## config.mk

```make
export PLATFORM = ihp-sg13g2
export DESIGN_NAME = mult_div_unit
export DESIGN_NICKNAME = d
export VERILOG_FILES = /design/src/rtl/mult_div_unit.sv
export SDC_FILE = /design/constraint.sdc
export NUM_CORES = 1
export LEC_CHECK = 0
export ABC_AREA = 1
export BUFFER_PORTS_ARGS = -buffer_cell sg13g2_buf_2
export CAP_MARGIN = 15
export CORE_ASPECT_RATIO = 1.4
export CORE_MARGIN = 35
export CORE_UTILIZATION = 24
export CTS_CLUSTER_DIAMETER = 40
export DETAILED_ROUTE_END_ITERATION = 8
export GPL_TIMING_DRIVEN = 1
export PLACE_DENSITY_LB_ADDON = 0.2
export SLEW_MARGIN = 10
export SYNTH_ARGS = -nofsm -noshare
export SYNTH_HDL_FRONTEND = slang
export SYNTH_SLANG_ARGS = --single-unit
export TNS_END_PERCENT = 1
```

## constraint.sdc

```tcl
create_clock -name clk -period 4 [get_ports clk]
set_clock_uncertainty 0.05 [all_clocks]
set_input_delay 0.4 -clock clk [delete_from_list [all_inputs] [get_ports clk]]
set_output_delay 0.4 -clock clk [all_outputs]
set_load 0.02 [all_outputs]
```

## src/rtl/mult_div_unit.sv

```systemverilog
// Shared multi-cycle multiply/divide engine: signed and unsigned MULT/DIV on WIDTH-bit
// operands, radix-2 shift-add multiply and restoring divide, with a busy/ready handshake.
module mult_div_unit #(
    parameter int WIDTH = 32
) (
    input  logic             clk,
    input  logic             reset,
    input  logic             start,
    input  logic [1:0]       op,
    input  logic [WIDTH-1:0] a,
    input  logic [WIDTH-1:0] b,
    output logic [WIDTH-1:0] hi,
    output logic [WIDTH-1:0] lo,
    output logic             busy,
    output logic             ready,
    output logic             div_zero
);

    localparam int CW = $clog2(WIDTH + 1);

    localparam logic [1:0] S_IDLE = 2'd0;
    localparam logic [1:0] S_CALC = 2'd1;
    localparam logic [1:0] S_FIX  = 2'd2;

    logic [1:0]         state;
    logic [CW-1:0]      count;
    logic               is_div;
    logic               neg_q;
    logic               neg_r;
    logic               dz_pend;
    logic [WIDTH-1:0]   opnd;
    logic [2*WIDTH-1:0] acc;

    logic               accept;
    logic               a_neg;
    logic               b_neg;
    logic [WIDTH-1:0]   mag_a;
    logic [WIDTH-1:0]   mag_b;
    logic [WIDTH:0]     msum;
    logic [WIDTH:0]     shifted;
    logic [WIDTH:0]     diff;
    logic [2*WIDTH-1:0] acc_next;
    logic [2*WIDTH-1:0] prod_fix;
    logic [WIDTH-1:0]   quo_fix;
    logic [WIDTH-1:0]   rem_fix;

    assign accept = (state == S_IDLE) && start && !dz_pend;
    assign busy   = (state != S_IDLE);

    // Operand magnitudes; op[0]=0 selects the signed variants.
    // NOTE: every variable driven here gets a value on every path, otherwise a latch is inferred.
    always_comb begin
        a_neg = ~op[0] & a[WIDTH-1];
        b_neg = ~op[0] & b[WIDTH-1];
        mag_a = a_neg ? -a : a;
        mag_b = b_neg ? -b : b;
    end

    // One iteration: acc holds {partial product, multiplier} or {remainder, dividend/quotient}.
    always_comb begin
        msum     = {1'b0, acc[2*WIDTH-1:WIDTH]} + (acc[0] ? {1'b0, opnd} : '0);
        shifted  = {acc[2*WIDTH-1:WIDTH], acc[WIDTH-1]};
        diff     = shifted - {1'b0, opnd};
        acc_next = {msum, acc[WIDTH-1:1]};
        if (is_div) begin
            if (shifted >= {1'b0, opnd}) begin
                acc_next = {diff[WIDTH-1:0], acc[WIDTH-2:0], 1'b1};
            end else begin
                acc_next = {shifted[WIDTH-1:0], acc[WIDTH-2:0], 1'b0};
            end
        end
    end

    always_comb begin
        prod_fix = neg_q ? -acc : acc;
        quo_fix  = neg_q ? -acc[WIDTH-1:0] : acc[WIDTH-1:0];
        rem_fix  = neg_r ? -acc[2*WIDTH-1:WIDTH] : acc[2*WIDTH-1:WIDTH];
    end

    // NOTE: sequential state uses non-blocking assignments so every register samples pre-edge values.
    always_ff @(posedge clk) begin
        if (reset) begin
            state    <= S_IDLE;
            hi       <= '0;
            lo       <= '0;
            ready    <= 1'b0;
            div_zero <= 1'b0;
            dz_pend  <= 1'b0;
        end else begin
            ready    <= dz_pend;
            div_zero <= dz_pend;
            dz_pend  <= 1'b0;
            case (state)
                S_IDLE: begin
                    if (accept) begin
                        if (op[1] && (b == '0)) begin
                            dz_pend <= 1'b1;
                        end else begin
                            state <= S_CALC;
                        end
                    end
                end
                S_CALC: begin
                    if (count == CW'(WIDTH - 1)) begin
                        state <= S_FIX;
                    end
                end
                S_FIX: begin
                    state <= S_IDLE;
                    ready <= 1'b1;
                    if (is_div) begin
                        hi <= rem_fix;
                        lo <= quo_fix;
                    end else begin
                        {hi, lo} <= prod_fix;
                    end
                end
                default: state <= S_IDLE;
            endcase
        end
    end

    // NOTE: datapath registers are always loaded on the accepting edge before use, so they carry no reset.
    always_ff @(posedge clk) begin
        if (accept) begin
            acc    <= {{WIDTH{1'b0}}, mag_a};
            opnd   <= mag_b;
            is_div <= op[1];
            neg_q  <= a_neg ^ b_neg;
            neg_r  <= a_neg;
            count  <= '0;
        end else if (state == S_CALC) begin
            acc   <= acc_next;
            count <= count + 1'b1;
        end
    end

endmodule

```

======== Yosys cells after proc, flatten, opt, wreduce, memory -nomap -nowiden ========
Cells that the tools add are included.
word-level totals
  bits in registers ....................... 174
  bits of input ports ..................... 69
  output and inout bits ................... 67
cells by class
  add/sub/neg operators ................... 8
  $lt $le $gt $ge ......................... 1
  eq/ne operators ......................... 6
  muxes and demuxes ....................... 18
  bitwise logic cells ..................... 6
  reductions and logical operators ........ 10
operators with widths
  kind                                                  count
  2-to-1 mux 32 bit                                     9
  2-to-1 mux 64 bit                                     3
  negation 32 bit                                       4
  negation 64 bit                                       1
  adder 32 x 32 -> 33 bit                               1
  >= comparator 33 x 32 -> 1 bit                        1
  logical NOT 32 bit                                    1
  subtractor 32 bit                                     1
  adder 6 x 1 -> 6 bit (second input constant)          1
  equality test 6 x 5 -> 1 bit (second input constant)  1
  2-to-1 mux 2 bit                                      3
  inequality test 2 bit (second input constant)         3
  one-hot mux 2 bit (2 select lines)                    1
  nonzero test 2 bit                                    2
  logical AND 1 bit                                     3
  NOT 1 bit                                             3
  AND reduction 3 bit                                   1
  OR reduction 3 bit                                    1
  AND 1 bit                                             2
  equality test 2 x 1 -> 1 bit (second input constant)  1
  equality test 2 bit (second input constant)           1
  logical NOT 2 bit                                     1
  2-to-1 mux 1 bit                                      2
  logical NOT 1 bit                                     1
  XOR 1 bit                                             1

======== Longest topological paths before layout ========
Gate-level depths: netlist (run 1).
  depth in word-level cells ............... 5
  depth in mapped cells ................... 42
  mapped depth without buffers ............ 40

======== Worst setup path before layout (run 1) ========
OpenSTA, ideal clock, no wires.
  path type ............................... reg2reg
  from .................................... register acc[0]
  to ...................................... register hi[30]
  library setup time ...................... 0.130 ns
  arrival time ............................ 2.953 ns
  required time ........................... 3.820 ns
  slack ................................... 0.867 ns
  stages on the path, launching flop included .. 37
  period minus slack after synthesis ...... 3.133 ns
  cells stage by stage .................... dfrbpq_1 buf_16 inv_8 nand3_1 nand2b_2 nand2b_2 nor2_2 nand2_2 nor2_2 nand3_1 nor2_2 nand2_2 nor2_2 nand2_2 nor2_2 nand3_1 nand2b_2 nor2_2 inv_2 nor2_2 inv_2 nor2_2 inv_2 nor3_2 nand3_1 nor2_2 nand3_1 o21ai_1 buf_4 inv_8 a21oi_2 inv_2 or4_1 nor3_2 a21oi_2 xnor2_1 a22oi_1
between the ends
  word-level cells in the longest chain between the ends .. 3
ends and longest elaborated chain
  element                 RTL line  source
  start, declared         32        logic [2*WIDTH-1:0] acc;
  start signal, assigned  126       acc <= {{WIDTH{1'b0}}, mag_a};
  start signal, assigned  133       acc <= acc_next;
  negation 64 bit         75        prod_fix = neg_q ? -acc : acc;
  2-to-1 mux 64 bit       75
  2-to-1 mux 32 bit       111       if (is_div) begin
  end signal, assigned    112       hi <= rem_fix;
  end signal, assigned    115       {hi, lo} <= prod_fix;
  end, declared           12        output logic [WIDTH-1:0] hi,
Every way passes these cells.
A chain may end at the register's enable or synchronous reset.

======== Worst setup path after layout (run 1) ========
  from .................................... register acc[2]
  to ...................................... register lo[20]
between the ends
  word-level cells in the longest chain between the ends .. 3
ends and longest elaborated chain
  element                                                 RTL line  source
  negation 64 bit or negation 32 bit (tied branches)      75, 76
  2-to-1 mux 64 bit or 2-to-1 mux 32 bit (tied branches)  75, 76
  2-to-1 mux 32 bit (*)                                   111
  end signal, assigned                                    113       lo <= quo_fix;
  end signal, assigned                                    115
  end, declared                                           13        output logic [WIDTH-1:0] lo,
Every way passes the cells marked *; elsewhere a longest branch is shown, timed or not.

==> results by group, run 1 <==
Place
  – Inst Count DP: 2,273
  – Dpl hpwl: 59,900 um
  – Port Buffers: roughly 140
  – Placed Area: approximately 27,000 um^2
  – GPL Wtd Cong: roughly 0.51
  – Setup WS pre-CTS: ~0.22 ns

Global routing
  – Largest net degree at the start of global routing: 17
  – Initial antenna violation count: 0
  – Vias in the first global route: between 10k and 15k
  – Remaining Overflow, GRT: 0
  – Total GRT Usage: approximately 6.0%
  – First-pass GRT wire length: ~100,000 um

Synthesis
  – Yosys top cell by area: dfrbpq_1
  – Post-synthesis sequential area ratio: 34.2%
  – Simple-gate share of the synthesized area: a little over a quarter
  – Seq cells post-synth: around 170
  – Mapped Avg Cell Area: between 10 and 15 um^2
  – Post-synthesis xor/xnor area fraction: 8.45%
  – Yosys warns: 1
  – Area contributors post-synth: dfrbpq_1, nand2_1, a21oi_1
  – Mux contribution to synthesized area: 0%
  – Count of distinct cell types in the synthesized netlist: 38
  – Top-area cell type share of the netlist area: 34.2%
  – Syn Inst Count: between 1.5k and 2k
  – Largest family of logic cells by synthesized area: simple AND/OR/NAND/NOR gates
  – Compound-Gate Fraction of Synth Area: around a fifth
  – Mapped Area: between 20,000 and 25,000 um^2

CTS
  – Root Buffer: buf_16
  – Clk sinks: about 170
  – Worst-Skew Late Latency: 0.32 ns
  – Max Root-Sink Buffers: 3
  – CTS Hold Bufs: 0
  – CTS tree: done
  – Htree depth: 5
  – Cts bufs inserted: 49
  – Reg clk slew, reported paths: approximately 0.02 ns

Die
  – Chip width: about 340 um
  – Std cell rows: 100
  – Core area: ~100,000 um^2
  – Initial Util: roughly 24%
  – Total die area: about 150,000 um^2
  – # Taps: 0
  – DIE HEIGHT: ~450 um
  – I/O Pins: ~140

Setup path
  – Slowest stage cell, crit path: dfrbpq_1
  – CP peak stage delay: between 0.15 and 0.2 ns
  – Worst Path Max Fanout: 3
  – Most frequent CP cell: buf_1
  – Worst EP arrival: 4.02 ns
  – Crit. End Element: register
  – Startpoint Class: register
  – Crit Path Category: reg2reg
  – Worst endpoint required time: approximately 4.1 ns

Route
  – Vias: approximately 14k
  – Routed Antenna Nets: 0
  – WL/cell: around 30 um
  – Starting DRT DRC Count: a little over 800
  – Metal2 WL: about 42,000 um
  – WL Metal3: ~28,000 um
  – DRC Markers: 0
  – Metal4 WL post-DR: roughly 2700 um
  – DR vias/cell: a little under 6
  – Top routing layer used: Metal5
  – Final WL: around 72,000 um
  – Pre-antenna DRT Iters: 5

Timing
  – Max Slew Vio Count: 0
  – Slew of the pin with the lowest slew margin: 0.368 ns
  – RSZ-0062 raised after global routing: yes
  – Final Setup Violations: 0
  – Fin crit period: 3.89 ns
  – F_max: 257 MHz
  – Fin worst setup slack: roughly 0.11 ns
  – Worst Hold Slack: approximately 0.23 ns
  – Slew headroom: 85.3%
  – Pins over their fanout limit: 1
  – Final period util: between 90% and 100%
  – Final hold violations: 0

Finish
  – Sequential standard cell area: 8530 um^2
  – # diodes: 0
  – Share of layout cells above drive strength 1: between 10% and 20%
  – Syn-to-layout area delta: 18.1%
  – Final std cells w/o fill: 2,390
  – Multi-input logic area: roughly 13,000 um^2
  – Fill cell count: ~7.3k
  – Design area: 29,400 um^2
  – Post-layout net count: around 2.4k

Hold path
  – HP Class: reg2reg

Power and ir drop
  – Peak VDD IR: roughly 0.0082 V
  – Pwr Density: between 200 and 250 nW/um^2
  – Leakage power: 4680 nW

Job
  – Max Cap Viol: 0

Status
  – Failing checks: fanout limit
  – Status: complete, but fails checks
stage by stage:
stage | power (W) | setup TNS (ns) | util [%]
after floorplan | 0.00404 | 0 | -
after global placement | 0.00445 | 0 | 25.9
after detailed placement | 0.00446 | 0 | 25.9
after CTS | 0.00700 | 0 | 28.2
after global routing | 0.00734 | -0.260 | 28.6
final | 0.00697 | 0 | 28.6
final cells by class:
class	instances	area share, %
timing repair buffer	338	9.33
clock inverter	14	0.259
inverter	201	4.13
sequential	174	29.0
clock buffer	49	7.55
multi-input combinational	1440	45.4
tie	174	4.29
flip-flops by register name, indices dropped and copies added (netlist names), 2 cells and up:
name / flops
acc: 64
hi: 32
lo: 32
opnd: 32
count: 6
state: 2
layer usage:
layer | vias to the layer above | global-route usage (%)
Metal5 | - | 0
Metal4 | 4 | 0.0784
Metal3 | 352 | 8.40
Metal2 | 6276 | 16.2
Metal1 | 7230 | -
what timing repair did:
item                                    in CTS  in global routing
endpoints found under the setup margin       0                 21
gates resized for setup                      0                 12
setup buffers                                0                 55
where the power goes:
part / switching, W / internal [W]
logic: 0.00109 / 0.000601
registers: 0.000198 / 0.00258
clock network: 0.000716 / 0.00179
critical path: cells and delay by family (launching register included):
kind / cells / cell delay (ns)
AOI/OAI and AO/OA: 1 / 0.08
xor gates and xnor gates: 1 / 0.12
buffers and inverters: 27 / 1.81
DFF: 1 / 0.19
and+or+nand+nor: 17 / 1.54
path summary, 6_finish.rpt:
kind                 start  endpoint  slack (ns)  depth (start not counted)
setup reg to reg    acc[2]    lo[20]        0.11                         46
hold reg to reg   count[5]  count[5]        0.23                          1
setup / recovery    acc[2]    lo[20]        0.11                         46
hold / removal    count[5]  count[5]        0.23                          1
placed cells by master, fill, tap and decap left out, types with 49 or more instances in the layout:
master | netlist | routed
nand2_1 | 311 | 309
a21oi_1 | 210 | 209
nor2_1 | 207 | 206
buf_1 | 123 | 194
inv_1 | 168 | 182
tiehi | 1 | 174
dfrbpq_1 | 174 | 172
o21ai_1 | 167 | 167
buf_2 | 4 | 140
xnor2_1 | 124 | 124
a22oi_1 | 99 | 99
nand3_1 | 93 | 93
nor3_1 | 49 | 49
buf_16 | 7 | 49
cell usage after synthesis:
cell type / n
a21oi_2: 5
nor2b_2: 1
nand2b_1: 27
nor2b_1: 41
nand2b_2: 6
and2_1: 5
buf_16: 7
nand4_1: 6
inv_8: 3
xor2_1: 21
nor4_2: 1
buf_8: 18
buf_1: 123
or2_1: 3
nor3_1: 49
nor2_2: 21
inv_2: 23
buf_2: 4
dfrbpq_1: 174
xnor2_1: 124
inv_4: 7
nand3_1: 93
nor4_1: 8
nor2_1: 207
buf_4: 9
nand2_2: 16
or4_1: 1
nand3b_1: 6
tiehi: 1
o21ai_1: 167
a22oi_1: 99
a21o_1: 5
a21oi_1: 210
nand2_1: 311
nor3_2: 6
a221oi_1: 1
inv_1: 168
dlygate4sd2_1: 1
logic make-up after synthesis:
kind of cell    count (synthesis)
buf+inv                       363
xor+xnor                      145
simple gates                  808
compound gates                487
flops                         174
other cells                     1
Power figures use the tool's default switching activity.
==> inputs of run 2 (changes only) <==
Settings changed: PLACE_DENSITY_LB_ADDON 0.2 to 0.05.
==> run 2 against run 1 <==
  * The flow still finishes with violations (fanout limit)
  * Worst setup slack gained 0.27 ns
  * Wire length grew 3.7%
  * Power grew 1.0%
  * Global-route usage grew 0.30 points
  * Final area shrank 1.2%
  * First-iteration DRC count shrank 16%
  * Via count shrank 3.0%
  * Clock power is essentially flat
  * Utilization shrank 0.35 points
==> results by group, run 2 (synthesis results as in run 1) <==
Die
  – Total die area: between 150,000 and 200,000 um^2
  – I/O Pins: around 140
  – Chip width: ~340 um
  – Initial Util: 24.2%
  – Std cell rows: 100
  – # Taps: 0
  – DIE HEIGHT: approximately 450 um
  – Core area: slightly above 100,000 um^2

Route
  – Starting DRT DRC Count: just under 700
  – DR vias/cell: between 5 and 6
  – DRC Markers: 0
  – WL/cell: 31.9 um
  – WL Metal3: between 20,000 and 30,000 um
  – Vias: 13.4k
  – Metal4 WL post-DR: 1610 um
  – Routed Antenna Nets: 0
  – Metal2 WL: between 40,000 and 50,000 um
  – Final WL: approximately 75,000 um
  – Pre-antenna DRT Iters: 5

Finish
  – Syn-to-layout area delta: 16.6%
  – Final std cells w/o fill: about 2.3k
  – Largest reg by FF count: acc
  – Fill cell count: between 7k and 8k
  – Sequential standard cell area: ~8500 um^2
  – Most frequent cells in the layout: nand2_1, a21oi_1, nor2_1
  – Most common cell after layout, fill and taps aside: nand2_1
  – Max FFs per register: 64
  – Post-layout net count: between 2k and 2.5k
  – Share of layout cells above drive strength 1: 12.1%
  – Multi-input logic area: about 13,000 um^2
  – Design area: slightly below 30,000 um^2
  – # diodes: 0

Timing
  – Fin Setup TNS: 0 ns
  – Fin crit period: between 3 and 4 ns
  – Slew headroom: 82.4%
  – F_max: between 200 and 300 MHz
  – Final period util: between 90% and 100%
  – Final Setup Violations: 0
  – Max Slew Vio Count: 0
  – Final hold violations: 0
  – Slew of the pin with the lowest slew margin: 0.440 ns
  – RSZ-0062 raised after global routing: yes
  – Pins over their fanout limit: 1

Place
  – Dpl hpwl: between 60,000 and 70,000 um
  – Port Buffers: around 140
  – Inst Count DP: 2,279
  – GPL Wtd Cong: ~0.49
  – Placed Area: ~27,000 um^2

Setup path
  – Startpoint Class: register
  – Slowest stage cell, crit path: dfrbpq_1
  – Buffers & Inverters on Critical Path: 7
  – Crit Path Category: reg2reg
  – Crit. End Element: register
  – Worst EP arrival: 3.75 ns
  – CP peak stage delay: 0.23 ns
  – Most frequent CP cell: nor2_2
  – Critical path's top delay family: simple AND/OR/NAND/NOR gates
  – Worst endpoint required time: 4.13 ns
  – Worst Path Max Fanout: 6
  – R2R setup slack: roughly 0.38 ns

Power and ir drop
  – Peak VDD IR: between 0.003 and 0.004 V
  – Leakage power: roughly 4700 nW
  – Pwr Density: roughly 240 nW/um^2

CTS
  – Root Buffer: buf_16
  – Max Root-Sink Buffers: 3
  – Htree depth: 5
  – Clk sinks: about 170
  – Cts bufs inserted: a little under 50
  – Worst-Skew Late Latency: just over 0.3 ns
  – Postcts setup bufs: 0
  – Reg clk slew, reported paths: 0.03 ns
  – CTS tree: done

Global routing
  – Largest net degree at the start of global routing: 17
  – First-pass GRT wire length: between 100,000 and 150,000 um
  – Total GRT Usage: around 6.3%
  – Remaining Overflow, GRT: 0
  – Initial antenna violation count: 0
  – Vias in the first global route: between 10k and 15k

Job
  – Max Cap Viol: 0

Hold path
  – HP Class: in2reg

Status
  – Failing checks: fanout limit
  – Status: complete, but fails checks
==> run 2: final timing paths <==
check             cells after the start  startpoint        to
hold / removal                        2       reset  state[1]
setup reg to reg                     35      acc[1]    hi[30]
setup / recovery                     35      acc[1]    hi[30]
hold reg to reg                       2       neg_r     neg_r
==> run 2: where the power goes <==
part,internal (W),switching [W]
clock network,0.00179,0.000745
registers,0.00258,0.000205
logic,0.000598,0.00112
total,0.00496,0.00207
==> run 2: area by class of cell <==
| type | instances | area share, % |
|---|---|---|
| Multi-Input combinational cell | 1440 | 46.0 |
| Sequential cell | 174 | 29.3 |
| Timing Repair Buffer | 290 | 8.27 |
| Clock buffer | 49 | 7.65 |
| Tie cell | 174 | 4.35 |
| Inverter | 201 | 4.17 |
| Clock inverter | 14 | 0.262 |
==> run 2: what timing repair did <==
action,4_1_cts,5_1_grt
endpoints found under the setup margin,0,22
gates resized for setup,0,6
hold endpoints to repair,0,0
hold buffers,0,0
==> run 2: layer usage <==
metal / part of all wire [%] / global-route usage (%)
Metal2: 61 / 17.6
Metal4: 2.2 / 0.0595
Metal5: 0.032 / 0
Metal3: 37 / 8.35
==> run 2: stage by stage <==
step / setup WS, ns / utilization [%] / hold WS, ns / total power (W)
after floorplan: 0.867 / - / 0.207 / 0.00404
after global placement: 0.107 / 26.0 / 0.227 / 0.00455
after detailed placement: 0.0880 / 26.0 / 0.236 / 0.00454
after CTS: 0.247 / 28.2 / 0.148 / 0.00713
after global routing: -0.0585 / 28.2 / 0.136 / 0.00745
final: 0.376 / 28.2 / 0.219 / 0.00704
